<file path="src/rtl/i2c_target_regif.sv">
// I2C target front end: decodes SCL/SDA into register-file write/read strobes with an auto-incrementing pointer.
// Optional build macro I2C_TARGET_GLITCH_FILTER_EN adds a 3-sample majority filter on the synced pins.
module i2c_target_regif #(
    parameter logic [6:0] I2C_ADDR  = 7'h70,
    parameter int         ADDR_BITS = 3
) (
    input  logic                 clk,
    input  logic                 rst,
    input  logic                 scl_in,
    input  logic                 sda_in,
    output logic                 sda_oe,
    output logic [ADDR_BITS-1:0] reg_addr,
    output logic [7:0]           reg_wdata,
    output logic                 reg_we,
    output logic                 reg_re,
    input  logic [7:0]           reg_rdata,
    output logic                 busy
);
    typedef enum logic [3:0] {
        IDLE, ADDR, ADDR_ACK, SUB, SUB_ACK, WDATA, WDATA_ACK, RDATA, RDATA_ACK, IGNORE
    } state_t;

    localparam logic [ADDR_BITS-1:0] ADDR_ONE = {{(ADDR_BITS-1){1'b0}}, 1'b1};

    logic [1:0]           scl_sync_q, sda_sync_q;
    logic                 scl_h_q, sda_h_q;
    logic                 scl_f, sda_f;
    state_t               state_q;
    logic [2:0]           bitcnt_q;
    logic [7:0]           shift_q;
    logic                 rw_q, ack_q;
    logic                 sda_oe_q, reg_we_q, reg_re_q, busy_q;
    logic [ADDR_BITS-1:0] reg_addr_q;
    logic [7:0]           reg_wdata_q;

    // Synchronizers reset to the idle-bus level so release of reset never fakes an edge
    always_ff @(posedge clk or posedge rst) begin
        if (rst) begin
            scl_sync_q <= 2'b11;
            sda_sync_q <= 2'b11;
        end else begin
            scl_sync_q <= {scl_sync_q[0], scl_in};
            sda_sync_q <= {sda_sync_q[0], sda_in};
        end
    end

`ifdef I2C_TARGET_GLITCH_FILTER_EN
    logic [2:0] scl_win_q, sda_win_q;

    function automatic logic maj3(input logic [2:0] v);
        return (v[0] & v[1]) | (v[0] & v[2]) | (v[1] & v[2]);
    endfunction

    always_ff @(posedge clk or posedge rst) begin
        if (rst) begin
            scl_win_q <= 3'b111;
            sda_win_q <= 3'b111;
        end else begin
            scl_win_q <= {scl_win_q[1:0], scl_sync_q[1]};
            sda_win_q <= {sda_win_q[1:0], sda_sync_q[1]};
        end
    end

    assign scl_f = maj3(scl_win_q);
    assign sda_f = maj3(sda_win_q);
`else
    assign scl_f = scl_sync_q[1];
    assign sda_f = sda_sync_q[1];
`endif

    always_ff @(posedge clk or posedge rst) begin
        if (rst) begin
            scl_h_q <= 1'b1;
            sda_h_q <= 1'b1;
        end else begin
            scl_h_q <= scl_f;
            sda_h_q <= sda_f;
        end
    end

    logic       scl_rise, scl_fall, start_det, stop_det, byte_done;
    logic [7:0] rx_byte;

    assign scl_rise  = scl_f & ~scl_h_q;
    assign scl_fall  = ~scl_f & scl_h_q;
    assign start_det = scl_f & scl_h_q & sda_h_q & ~sda_f;
    assign stop_det  = scl_f & scl_h_q & ~sda_h_q & sda_f;
    assign rx_byte   = {shift_q[6:0], sda_f};
    assign byte_done = scl_rise && (bitcnt_q == 3'd7);

    always_ff @(posedge clk or posedge rst) begin
        if (rst) begin
            state_q     <= IDLE;
            bitcnt_q    <= 3'd0;
            shift_q     <= 8'h00;
            rw_q        <= 1'b0;
            ack_q       <= 1'b0;
            sda_oe_q    <= 1'b0;
            reg_we_q    <= 1'b0;
            reg_re_q    <= 1'b0;
            busy_q      <= 1'b0;
            reg_addr_q  <= '0;
            reg_wdata_q <= 8'h00;
        end else begin
            reg_we_q <= 1'b0;
            reg_re_q <= 1'b0;
            if (reg_we_q)
                reg_addr_q <= reg_addr_q + ADDR_ONE;
            if (start_det) begin
                state_q  <= ADDR;
                bitcnt_q <= 3'd0;
                sda_oe_q <= 1'b0;
                ack_q    <= 1'b0;
            end else if (stop_det) begin
                state_q  <= IDLE;
                busy_q   <= 1'b0;
                sda_oe_q <= 1'b0;
            end else begin
                if (scl_rise && (state_q == ADDR || state_q == SUB || state_q == WDATA)) begin
                    shift_q  <= rx_byte;
                    bitcnt_q <= bitcnt_q + 3'd1;
                end
                case (state_q)
                    ADDR: if (byte_done) begin
                        if (rx_byte[7:1] == I2C_ADDR) begin
                            state_q <= ADDR_ACK;
                            busy_q  <= 1'b1;
                            rw_q    <= rx_byte[0];
                        end else begin
                            state_q <= IGNORE;
                        end
                    end
                    SUB: if (byte_done) begin
                        reg_addr_q <= rx_byte[ADDR_BITS-1:0];
                        state_q    <= SUB_ACK;
                    end
                    WDATA: if (byte_done) begin
                        reg_wdata_q <= rx_byte;
                        reg_we_q    <= 1'b1;
                        state_q     <= WDATA_ACK;
                    end
                    // First fall pulls SDA for the ACK, second fall releases it and moves on
                    ADDR_ACK, SUB_ACK, WDATA_ACK: if (scl_fall) begin
                        if (!sda_oe_q) begin
                            sda_oe_q <= 1'b1;
                        end else begin
                            sda_oe_q <= 1'b0;
                            bitcnt_q <= 3'd0;
                            if (state_q == ADDR_ACK && rw_q) begin
                                reg_re_q <= 1'b1;
                                shift_q  <= {reg_rdata[6:0], 1'b0};
                                sda_oe_q <= ~reg_rdata[7];
                                state_q  <= RDATA;
                            end else if (state_q == ADDR_ACK) begin
                                state_q <= SUB;
                            end else begin
                                state_q <= WDATA;
                            end
                        end
                    end
                    RDATA: begin
                        if (scl_rise) begin
                            bitcnt_q <= bitcnt_q + 3'd1;
                            if (bitcnt_q == 3'd7) begin
                                state_q <= RDATA_ACK;
                                ack_q   <= 1'b0;
                            end
                        end else if (scl_fall) begin
                            sda_oe_q <= ~shift_q[7];
                            shift_q  <= {shift_q[6:0], 1'b0};
                        end
                    end
                    // Pointer advances on the ACK rise so reg_rdata is settled by the following fall
                    RDATA_ACK: begin
                        if (scl_rise) begin
                            if (sda_f) begin
                                state_q <= IGNORE;
                            end else begin
                                ack_q      <= 1'b1;
                                reg_addr_q <= reg_addr_q + ADDR_ONE;
                            end
                        end else if (scl_fall) begin
                            if (ack_q) begin
                                reg_re_q <= 1'b1;
                                shift_q  <= {reg_rdata[6:0], 1'b0};
                                sda_oe_q <= ~reg_rdata[7];
                                bitcnt_q <= 3'd0;
                                state_q  <= RDATA;
                            end else begin
                                sda_oe_q <= 1'b0;
                            end
                        end
                    end
                    default: sda_oe_q <= 1'b0;
                endcase
            end
        end
    end

    assign sda_oe    = sda_oe_q;
    assign reg_addr  = reg_addr_q;
    assign reg_wdata = reg_wdata_q;
    assign reg_we    = reg_we_q;
    assign reg_re    = reg_re_q;
    assign busy      = busy_q;
endmodule
</file>
<file path="config.mk">
export PLATFORM = asap7
export DESIGN_NAME = i2c_target_regif
export DESIGN_NICKNAME = d
export VERILOG_FILES = /design/src/rtl/i2c_target_regif.sv
export SDC_FILE = /design/constraint.sdc
export NUM_CORES = 1
export LEC_CHECK = 0
export ABC_AREA = 1
export BUFFER_PORTS_ARGS = -buffer_cell BUFx3_ASAP7_75t_R
export CAP_MARGIN = 20
export CORE_UTILIZATION = 30
export CORNER = TC
export CTS_BUF_LIST = BUFx2_ASAP7_75t_R BUFx4_ASAP7_75t_R BUFx8_ASAP7_75t_R
export DETAILED_ROUTE_END_ITERATION = 10
export PLACE_DENSITY = 0.6
export SLEW_MARGIN = 20
export SYNTH_ARGS = -nofsm -noshare
export SYNTH_HDL_FRONTEND = slang
export SYNTH_SLANG_ARGS = --single-unit
</file>
<file path="constraint.sdc">
# times in ps, capacitances in fF
create_clock -name clk -period 330 [get_ports clk]
set_clock_uncertainty 15 [all_clocks]
set_input_delay 99 -clock clk [delete_from_list [all_inputs] [get_ports clk]]
set_output_delay 99 -clock clk [all_outputs]
set_load 5 [all_outputs]
</file>
=== Word level (Yosys, flattened, before mapping) ===
Index checks and enable logic that the tools add are counted.

* Input bits: 12
* Output and inout port bits: 15
* Logic and storage cells: 160
* Register bits after elaboration: 38

* Bitwise logic cells: 15
* Equality and inequality tests: 30
* Reduce and logical (&&, ||, !) cells: 19
* Add/subtract/negate cells: 2
* Mux-type cells: 79

{| class="wikitable"
|+ Operator list
! kind !! count
|-
| 8-bit 2-to-1 mux || 9
|-
| 4-bit 2-to-1 mux || 14
|-
| 3-bit 2-to-1 mux || 17
|-
| 4-bit inequality test (second input constant) || 11
|-
| 1-bit 2-to-1 mux || 32
|-
| 4-bit one-hot mux with 6 select lines || 1
|-
| 8-bit one-hot mux with 3 select lines || 1
|-
| 4-bit by 3-bit == test with 1-bit output (second input constant) || 4
|-
| 5-bit inequality test (second input constant) || 3
|-
| 3-bit inequality test (second input constant) || 4
|-
| 6-bit AND reduction || 2
|-
| 11-bit AND reduction || 1
|-
| 3-bit one-hot mux with 3 select lines || 1
|-
| 4-bit by 2-bit == test with 1-bit output (second input constant) || 2
|-
| 1-bit NOT || 8
|-
| 4-bit AND reduction || 2
|-
| 8-bit nonzero test || 1
|-
| 1-bit AND || 7
|-
| 7-bit == test (second input constant) || 1
|-
| 3-bit by 1-bit adder with 3-bit output (second input constant) || 2
|-
| 3-bit one-hot mux with 2 select lines || 1
|-
| 2-bit nonzero test || 3
|-
| 3-bit OR reduction || 2
|-
| 5-bit AND reduction || 1
|-
| 11 further kinds || 15
|}

=== Longest topological paths before layout ===
Gate-level depths: netlist of the first run.

* Depth in word-level cells: 11
* Depth in mapped cells: 11
* Depth with buffers taken out: 10

=== Worst setup path before layout of the first run ===
Ideal clock, no wire load.

* Kind: register -> register
* Start point: reg state_q[3]
* End point: reg state_q[1]
* Path slack: 8.6 ps
* Stages on the path, launching flop included: 9
* Setup time: 27.4 ps
* Period minus slack after synthesis: 321.4 ps
* Data required time: 287.6 ps
* Data arrival time: 279.0 ps
* Cell sequence: DFFASRHQNx1 INVx2 AOI211x1 NOR2x2 NAND2x1 NOR2x1 NOR2x1 OAI21x1 OAI21x1

* Word-level cells in the longest chain between the ends: 8

{| class="wikitable"
|+ Ends and longest elaborated chain
! item !! line !! RTL
|-
| start: declaration || 28 || <nowiki>state_t state_q;</nowiki>
|-
| start signal: assignment || 93 || <nowiki>state_q <= IDLE;</nowiki>
|-
| start signal: assignment || 110 || <nowiki>state_q <= ADDR;</nowiki>
|-
| start signal: assignment || 115 || <nowiki>state_q <= IDLE;</nowiki>
|-
| 4-bit by 2-bit == test with 1-bit output || 123, 149, 154 ||
|-
| 3-bit 2-to-1 mux / 1-bit logical AND (equally long branches) || 154, 149 ||
|-
| 3-bit 2-to-1 mux || 149 || <nowiki>if (state_q == ADDR_ACK && rw_q) begin</nowiki>
|-
| 4-bit 2-to-1 mux || 144 || <nowiki>if (!sda_oe_q) begin</nowiki>
|-
| 4-bit 2-to-1 mux || 143 || <nowiki>ADDR_ACK, SUB_ACK, WDATA_ACK: if (scl_fall) begin</nowiki>
|-
| 4-bit one-hot mux with 6 select lines || 123 || <nowiki>case (state_q)</nowiki>
|-
| 4-bit 2-to-1 mux || 114 || <nowiki>end else if (stop_det) begin</nowiki>
|-
| 4-bit 2-to-1 mux || 109 || <nowiki>if (start_det) begin</nowiki>
|}

Parallel ways exist; a longest one is shown, timed or not. The select of a mux whose other input is x is not followed.
A chain may end at the register's enable or synchronous reset.

=== Worst setup path after layout of the first run ===
* Start point: reg state_q[1]
* End point: reg state_q[0]

* Word-level cells in the longest chain between the ends: 8

{| class="wikitable"
|+ Ends and longest elaborated chain
! item !! line
|-
| 4-bit by 2-bit == test with 1-bit output || 123, 149
|-
| 1-bit logical AND || 149
|-
| 3-bit 2-to-1 mux || 149
|-
| 4-bit 2-to-1 mux || 144
|-
| 4-bit 2-to-1 mux || 143
|-
| 4-bit one-hot mux with 6 select lines || 123
|-
| 4-bit 2-to-1 mux || 114
|-
| 4-bit 2-to-1 mux || 109
|}

Parallel ways exist; a longest one is shown, timed or not. The select of a mux whose other input is x is not followed.

==> flow_summary_export.csv, run 1 <==
group,metric,value,unit
run_status,outcome,"completed",
floorplanning,core,119,µm²
floorplanning,start_util,31.0,%
placement,placed_cells,439,
min_path,hp-start,"scl_in",
power,switching_share,49.4,%
placement,dpl_worst_slack,-1.71,ps
min_path,hp-class,"in -> reg",
routing,first_iter_violations,63,
global_routing,grt_pass1_wl,1200,µm
worst_setup_path,path_class,"reg -> reg",
timing,setup_viol,0,
timing,fin_tns_setup,0,ps
finish,area_delta_synth_final,22.2,%
finish,nFillCells,617,
power,power.switching,0.291,mW
placement,dpl-instance-area,44.0,µm²
timing,finalHoldViolCount,0,
power,p_int,0.298,mW
routing,vias_per_cell,5.96,
routing,drtPass1Iterations,2,
clocking,clock_path_buffers,2,
worst_setup_path,cp_max_fo,6,
timing,rsz0062_at_grt,"no",
clocking,cts_sinks,38,
clocking,root_buffer,"BUFx4",
global_routing,grt_usage,5.50,%
yosys,synth_cell_type_count,28,
routing,vias,2671,
clocking,cts_tree,"done",
worst_setup_path,r2r_cells,10,
yosys,synthTopCellsByArea,"DFFASRHQNx1, OAI21x1, NAND2x1, NOR2x1, INVx1",
worst_setup_path,start_kind,"register",
routing,drc,0,
yosys,ys_seq_area_share,39.1,%
worst_setup_path,reg2reg_to,"state_q[0]",
clocking,cts_made_buffers,5,
power,power.density,13100,nW/µm²
clocking,cts_max_level,2,
worst_setup_path,slowest_delay,89,ps
timing,relSlewSlack,72.5,%
finish,design_area,45.0,µm²
flow_run,max_cap_viol_count,0,
timing,fmax,3150,MHz
timing,timing.final.ws_setup,12.1,ps
timing,whs,24.0,ps
clocking,clkLatencyLatePin,57,ps
timing,worstMarginPinSlew,87.9,ps
placement,dpl.hpwl,583,µm
floorplanning,num_rows,40,
finish,diodes,0,
clocking,path_clk_slew,24,ps
timing,fin_crit_sh,96.3,%
finish,drive_above_1_share,25.0,%
floorplanning,die-area,171,µm²
worst_setup_path,rrSetupSlack,12,ps
worst_setup_path,required,356,ps
floorplanning,chipWidth,13.1,µm
timing,slew_viol_final,0,
routing,final_antenna_net_count,0,
yosys,yosys_warnings,1,
worst_setup_path,crit_slowest_cell,"DFFASRHQNx1",
global_routing,grt_pass1_vias,2490,
floorplanning,die_height,13.1,µm
yosys,synth_top_cell_by_area,"DFFASRHQNx1",
timing,min_period,318,ps
worst_setup_path,r2r_start,"state_q[1]",
placement,gp_congestion,0.593,
finish,fin_cells,448,
min_path,whs_endpoint,"scl_sync_q[0]",
power,pwr-share-seq,25.7,%
yosys,synthCells,285,
worst_setup_path,crit_arrival,344,ps
power,pwr-share-clk,15.0,%
power,comb_power_share,59.3,%
power,power,0.590,mW
worst_setup_path,endpoint_kind,"register",
global_routing,grt_overflow,0,
yosys,synth.avg_cell_area,0.129,µm²
placement,portBuffers,26,
yosys,synth_seq_cells,38,
routing,wl_per_cell,1.61,µm
global_routing,grt_max_degree,21,
yosys,synth_area,36.8,µm²
finish,final_core_util,37.8,%
min_path,worstHoldPathCells,1,
power,p_leak,35.4,nW
finish,nets,379,
floorplanning,io_pins,27,
yosys,synth_top_area_share,39.1,%
routing,drt_wl_total,723,µm
power,vdd_drop_max,3.84,mV
worst_setup_path,path_cells,"NOR2x1, INVx1, NOR2x1, BUFx3, NAND2x1, OAI21x1, NOR2x1, AOI21x1, OAI21x1, OAI21x1",
-- worst max-delay path by stage --
stage / cells past startpoint / start / slack (ps) / endpoint
after global routing: 8 / state_q[2] / 3 / shift_q[7]
after CTS: 8 / state_q[2] / 10 / state_q[2]
after floorplan: 8 / state_q[3] / 9 / state_q[1]
final: 10 / state_q[1] / 12 / state_q[0]
after global placement: 9 / state_q[2] / 1 / shift_q[6]
after detailed placement: 9 / state_q[2] / -2 / shift_q[2]
-- registers in the layout, indices dropped and copies added, names as in the netlist, 2 cells and up --
register,flops
bitcnt_q,3
reg_wdata,8
state_q,4
scl_sync_q,2
shift_q,8
sda_sync_q,2
reg_addr,3
-- layout by cell type, fill, tap and decap left out, types with 8 or more instances in the layout --
cell type / netlist / final
BUFx3: 1 / 44
AOI22x1: 8 / 8
DFFASRHQNx1: 38 / 38
NOR2x1: 32 / 32
NAND2x1: 36 / 35
TIEHIx1: 1 / 38
AOI21x1: 9 / 9
AO21x1: 21 / 21
INVx2: 8 / 9
INVx1: 43 / 43
OAI21x1: 28 / 28
AND3x1: 13 / 13
-- power by group through the flow --
stage               clock, mW  combinational, mW  sequential [mW]
floorplan                   0              0.295            0.148
global placement            0              0.344            0.154
detailed placement          0              0.345            0.155
CTS                    0.0903              0.347            0.152
global route           0.0937              0.367            0.153
finish                 0.0886              0.350            0.151
-- layer usage --
metal  vias to the layer above  routed length (µm)  track usage, %
M4                          21                  55            1.33
M5                           2                  17            1.23
M7                           -                   0               0
M2                        1488                 303            13.3
M3                         125                 347            11.0
M6                           0                   0               0
M1                        1035                   -               -
-- critical path, delay by kind of cell (launching register included) --
| family | cells | cell delay, ps |
|---|---|---|
| AO/OA/AOI/OAI | 4 | 67 |
| buffers and inverters | 2 | 49 |
| flip-flops | 1 | 89 |
| AND/OR/NAND/NOR | 4 | 79 |
-- timing repair --
item / 4_1_cts / 5_1_grt
setup endpoints to repair: 5 / 5
pin swaps: 0 / 1
hold buffers: 0 / 0
setup buffers: 0 / 1
gates resized for setup: 1 / 0
-- cell type report --
| type | instances | area [µm²] | area share [%] |
|---|---|---|---|
| clock inverters | 2 | 0.146 | 0.324 |
| inverters | 53 | 2.51 | 5.57 |
| flip-flops and latches | 38 | 14.4 | 32.0 |
| clock buffers | 6 | 0.685 | 1.52 |
| tie cells | 38 | 1.66 | 3.69 |
| multi-input cells | 186 | 19.3 | 42.8 |
| repair buffers | 45 | 3.99 | 8.88 |
| well taps | 80 | 2.33 | 5.18 |
-- Yosys cell counts --
cell type and instances:
AOI211x1 1, INVx3 1, NAND2x2 2, OR4x1 2, OAI21x1 28, AO21x1 21
NAND2x1 36, AND3x1 13, AND2x2 7, DFFASRHQNx1 38, OR3x1 2, AOI22x1 8
AND4x1 2, AOI21x1 9, OA21x2 7, BUFx2 4, TIEHIx1 1, BUFx6f 2
INVx4 1, NOR2x1 32, XOR2x2 6, NOR2x2 5, AND2x4 1, INVx2 8
OAI22x1 2, INVx1 43, AO221x1 2, BUFx3 1
-- cell families (layout without fill, tap and decap cells) --
| logic type | count (synthesis) | in the layout | share of synthesized area (%) |
|---|---|---|---|
| DFF | 38 | 38 | 39.1 |
| xor gates and xnor gates | 6 | 6 | 2.61 |
| other | 1 | 38 | 0.119 |
| AOI/OAI and AO/OA | 78 | 78 | 23.9 |
| buffers and inverters | 60 | 106 | 8.63 |
| and+or+nand+nor | 102 | 102 | 25.7 |
Note: power is estimated with default switching activity, not from simulation.
==> run 2, diff against run 1 <==
--- a/config.mk
+++ b/config.mk
@@ -5,7 +5,6 @@
 export SDC_FILE = /design/constraint.sdc
 export NUM_CORES = 1
 export LEC_CHECK = 0
-export ABC_AREA = 1
 export BUFFER_PORTS_ARGS = -buffer_cell BUFx3_ASAP7_75t_R
 export CAP_MARGIN = 20
 export CORE_UTILIZATION = 30
==> flow_summary_export.csv, run 2 <==
group,metric,value,unit
clocking,clock_path_buffers,2,
yosys,synth_area,33.1,µm²
yosys,ys_async_sr_fraction,100,%
yosys,synthCells,232,
finish,nFillCells,521,
yosys,synth_commonest_cells,"DFFASRHQNx1, INVx1, NAND2x1, AO21x1, OR3x1",
clocking,cts_setup_buffers,0,
power,vdd_drop_max,3.62,mV
routing,drt_wl_total,675,µm
yosys,synth_cell_type_count,39,
clocking,cts_sinks,38,
timing,finalHoldViolCount,0,
timing,fmax,3120,MHz
finish,most-common-layout-cells,"INVx1, DFFASRHQNx1, TIEHIx1",
yosys,synth_seq_cells,38,
global_routing,grt_pass1_vias,2243,
finish,drive_above_1_share,32.6,%
finish,diodes,0,
yosys,synthTopCellsByArea,"DFFASRHQNx1, NAND2x1, AO21x1, INVx1, AO222x2",
finish,multi_input_area,15.6,µm²
routing,drc,0,
timing,worstMarginPinSlew,154,ps
timing,rsz0062_at_grt,"no",
yosys,synth_top_cell_by_area,"DFFASRHQNx1",
timing,slew_viol_final,0,
finish,design_area,40.1,µm²
clocking,ctsHoldBuffers,0,
global_routing,grt_max_degree,23,
clocking,cts-resized-gates,0,
clocking,path_clk_slew,39,ps
global_routing,grt_pass1_wl,1100,µm
routing,drtPass1Iterations,3,
worst_setup_path,required,355,ps
timing,fin_crit_sh,97.1,%
yosys,synth_top_area_share,43.5,%
run_status,outcome,"completed",
flow_run,max_cap_viol_count,0,
timing,relSlewSlack,51.8,%
min_path,hp-class,"in -> reg",
placement,gp_congestion,0.573,
finish,nets,318,
floorplanning,die-area,156,µm²
routing,final_antenna_net_count,0,
placement,dpl-instance-area,39.4,µm²
placement,portBuffers,26,
clocking,cts_tree,"done",
floorplanning,chipWidth,12.5,µm
floorplanning,die_height,12.5,µm
yosys,synth.avg_cell_area,0.143,µm²
routing,wl_per_cell,1.76,µm
floorplanning,start_util,30.8,%
clocking,cts_max_level,2,
worst_setup_path,path_class,"reg -> reg",
worst_setup_path,crit_arrival,345,ps
routing,first_iter_violations,83,
placement,dpl.hpwl,528,µm
floorplanning,core,107,µm²
placement,dpl_worst_slack,18.7,ps
clocking,cts_made_buffers,5,
yosys,ys_seq_area_share,43.5,%
finish,layout.area.seq,14.4,µm²
finish,area_delta_synth_final,21.0,%
yosys,yosys_warnings,1,
clocking,root_buffer,"BUFx2",
timing,min_period,320,ps
yosys,synth_ff_type,"DFFASRHQNx1",
worst_setup_path,cp_max_fo,8,
global_routing,grt_overflow,0,
worst_setup_path,start_kind,"register",
floorplanning,num_rows,38,
power,power.density,13000,nW/µm²
worst_setup_path,endpoint_kind,"register",
floorplanning,io_pins,27,
timing,fin_tns_setup,0,ps
power,p_leak,30.1,nW
routing,vias_per_cell,6.39,
routing,vias,2446,
timing,setup_viol,0,
clocking,clkLatencyLatePin,56,ps
timing,timing.final.ws_setup,9.61,ps
global_routing,grt_usage,5.58,%
## run 2: cell count changes after synthesis, moves of 6 or more
cell,change
NOR2x1,-28
OAI21x1,-25
NAND2x1,-14
OR3x1,+13
AND3x1,-11
AO222x2,+8
AOI22x1,-8
INVx2,-8
OR2x2,+6
XNOR2x2,+6
XOR2x2,-6
## run 2: area by class of cell
class | count | area share, %
clock buffer | 5 | 0.910
clock inverter | 3 | 0.619
inverter | 42 | 5.17
multi-input combinational | 142 | 38.8
sequential | 38 | 36.0
tap | 76 | 5.53
tie | 38 | 4.15
timing repair buffer | 39 | 8.81
## run 2: report_power, final
group | switching [mW] | internal, mW
logic | 0.154 | 0.140
registers | 0.0275 | 0.128
clock network | 0.0505 | 0.0200
## run 2: worst paths after layout
kind | cells past startpoint | slack (ps) | start | endpoint
setup / recovery | 6 | 10 | state_q[2] | shift_q[6]
hold / removal | 1 | 19 | sda_in | sda_sync_q[0]
setup reg to reg | 6 | 10 | state_q[2] | shift_q[6]
hold reg to reg | 1 | 31 | scl_sync_q[0] | scl_sync_q[1]
max in group asynchronous | 3 | 158 | rst | shift_q[0]
min in group asynchronous | 2 | 55 | rst | shift_q[5]
## run 2: critical path, stage by stage (launching register included)
cell,delay [ps]
DFFASRHQNx1,87
AND4x1,65
BUFx3,31
AO21x1,21
OAI21x1,12
AOI21x1,32
AO222x2,39
## run 2: through the flow
step,power [mW],utilization (%),hold slack [ps],std cells
2_1_floorplan,0.404,-,31.6,269
3_3_place_gp,0.451,36.7,32.4,375
3_5_place_dp,0.450,36.7,33.0,375
4_1_cts,0.519,37.3,18.6,383
5_1_grt,0.539,37.3,15.5,383
6_report,0.520,37.3,19.5,383
## run 2: metal layers
| metal | wire (µm) | track usage (%) |
|---|---|---|
| M7 | 0 | 0 |
| M4 | 53 | 1.60 |
| M6 | 0 | 0 |
| M5 | 18 | 1.30 |
| M2 | 274 | 13.2 |
| M3 | 329 | 11.1 |
## run 2: kinds of logic after synthesis
logic type	share of synthesized area, %
AOI/OAI and AO/OA	23.4
xor gates and xnor gates	2.91
adders and majority gates	0.396
buffers and inverters	9.34
DFF	43.5
other	0.132
and+or+nand+nor	20.3
==> run 3, diff against run 2 <==
--- a/config.mk
+++ b/config.mk
@@ -5,7 +5,7 @@
 export SDC_FILE = /design/constraint.sdc
 export NUM_CORES = 1
 export LEC_CHECK = 0
-export BUFFER_PORTS_ARGS = -buffer_cell BUFx3_ASAP7_75t_R
+export BUFFER_PORTS_ARGS = -buffer_cell BUFx4_ASAP7_75t_R
 export CAP_MARGIN = 20
 export CORE_UTILIZATION = 30
 export CORNER = TC
==> constraint.sdc (replaced) <==
# times in ps, capacitances in fF
create_clock -name clk -period 330 [get_ports clk]
set_clock_uncertainty 15 [all_clocks]
set_input_delay 33 -clock clk [delete_from_list [all_inputs] [get_ports clk]]
set_output_delay 33 -clock clk [all_outputs]
set_load 5 [all_outputs]
==> flow_summary_export.csv, run 3 (synthesis results as in run 2) <==
group,metric,value,unit
run_status,outcome,"completed",
routing,first_iter_violations,106,
routing,final_antenna_net_count,0,
global_routing,grt_overflow,0,
timing,fmax,3100,MHz
min_path,hp-class,"in -> reg",
routing,wl_per_cell,1.73,µm
global_routing,grt_pass1_wl,1090,µm
clocking,cts_made_buffers,5,
timing,timing.final.ws_setup,7.36,ps
clocking,cts_max_level,2,
placement,placed_cells,373,
routing,drc,0,
clocking,path_clk_slew,40,ps
global_routing,grt_pass1_vias,2222,
worst_setup_path,cp_max_fo,6,
power,p_leak,31.4,nW
routing,vias,2448,
routing,drt_wl_total,683,µm
timing,fin_crit_sh,97.8,%
floorplanning,start_util,30.8,%
timing,fin_tns_setup,0,ps
finish,most-common-layout-cells,"INVx1, DFFASRHQNx1, TIEHIx1",
floorplanning,core,107,µm²
clocking,clock_path_buffers,2,
clocking,cts_tree,"done",
clocking,clkLatencyLatePin,56,ps
clocking,cts_sinks,38,
power,power.density,12600,nW/µm²
timing,finalHoldViolCount,0,
clocking,root_buffer,"BUFx2",
worst_setup_path,crit_arrival,348,ps
floorplanning,chipWidth,12.5,µm
worst_setup_path,r2r_cells,7,
clocking,cts_setup_buffers,0,
timing,relSlewSlack,55.8,%
timing,rsz0062_at_grt,"no",
worst_setup_path,endpoint_kind,"register",
timing,slew_viol_final,0,
timing,worstMarginPinSlew,142,ps
floorplanning,die-area,156,µm²
flow_run,max_cap_viol_count,0,
worst_setup_path,required,355,ps
power,power,0.517,mW
routing,drtPass1Iterations,3,
placement,portBuffers,26,
global_routing,grt_max_degree,27,
finish,area_delta_synth_final,24.5,%
finish,diodes,0,
placement,gp_congestion,0.533,
placement,dpl_worst_slack,16.0,ps
worst_setup_path,path_class,"reg -> reg",
power,vdd_drop_max,3.19,mV
routing,vias_per_cell,6.20,
finish,nets,330,
placement,dpl.hpwl,525,µm
timing,setup_viol,0,
global_routing,grt_usage,5.51,%
worst_setup_path,start_kind,"register",
finish,fin_cells,395,
timing,min_period,323,ps
min_path,worstHoldPathCells,3,
finish,drive_above_1_share,35.1,%
floorplanning,die_height,12.5,µm
floorplanning,io_pins,27,
floorplanning,num_rows,38,
[run 3: cell types whose count changed in the layout (fill, tap and decap cells not counted), sizes merged]
cell  before  now
BUF       44   56
[run 3: area by class of cell]
type,instances,area [µm²]
fill,538,66.3
tap,76,2.22
clock inverter,3,0.248
multi-input combinational,142,15.6
clock buffer,5,0.365
sequential,38,14.4
tie,38,1.66
inverter,42,2.07
timing repair buffer,51,4.69
[run 3: power by group]
group	internal, mW	total, mW	leakage, nW	switching [mW]
clock	0.0200	0.0704	0.622	0.0504
sequential	0.128	0.156	5.77	0.0274
combinational	0.139	0.291	25.0	0.152
[run 3: critical path, stage by stage (launching register included)]
cell         delay (ps)
DFFASRHQNx1          93
BUFx3                36
OA211x2              41
AO21x1               27
AOI221x1             29
BUFx3                29
AO21x1               18
AO21x1               18
[run 3: path summary, 6_finish.rpt]
| kind | from | end | slack (ps) |
|---|---|---|---|
| setup / recovery | state_q[2] | state_q[1] | 7 |
| hold / removal | reg_rdata[2] | shift_q[3] | 4 |
| setup reg to reg | state_q[2] | state_q[1] | 7 |
| hold reg to reg | sda_sync_q[0] | sda_sync_q[1] | 30 |
| max in group asynchronous | rst | bitcnt_q[1] | 178 |
| min in group asynchronous | rst | state_q[0] | 11 |
[run 3: per-stage QoR]
step | hold WS [ps] | utilization [%] | cell area, µm²
6_report | 4.15 | 38.3 | 41.2
5_1_grt | 1.98 | 38.3 | 41.2
4_1_cts | 3.84 | 38.3 | 41.2
3_5_place_dp | 30.7 | 36.8 | 39.6
3_3_place_gp | 30.6 | 36.8 | 39.6
2_1_floorplan | 7.62 | - | 34.7
[run 3: layer usage]
metal | GRT usage (%) | up-vias | part of all wire (%) | routed length, µm
M7 | 0 | - | 0 | 0
M6 | 0 | 0 | 0 | 0
M5 | 1.11 | 0 | 2.2 | 15
M4 | 1.70 | 23 | 8.2 | 56
M3 | 10.4 | 128 | 49 | 333
M2 | 13.7 | 1354 | 41 | 277
M1 | - | 943 | - | -
[run 3: repair_timing]
action,in CTS,in global routing
hold buffers,14,0
resized for setup,0,0
hold endpoints to repair,15,0
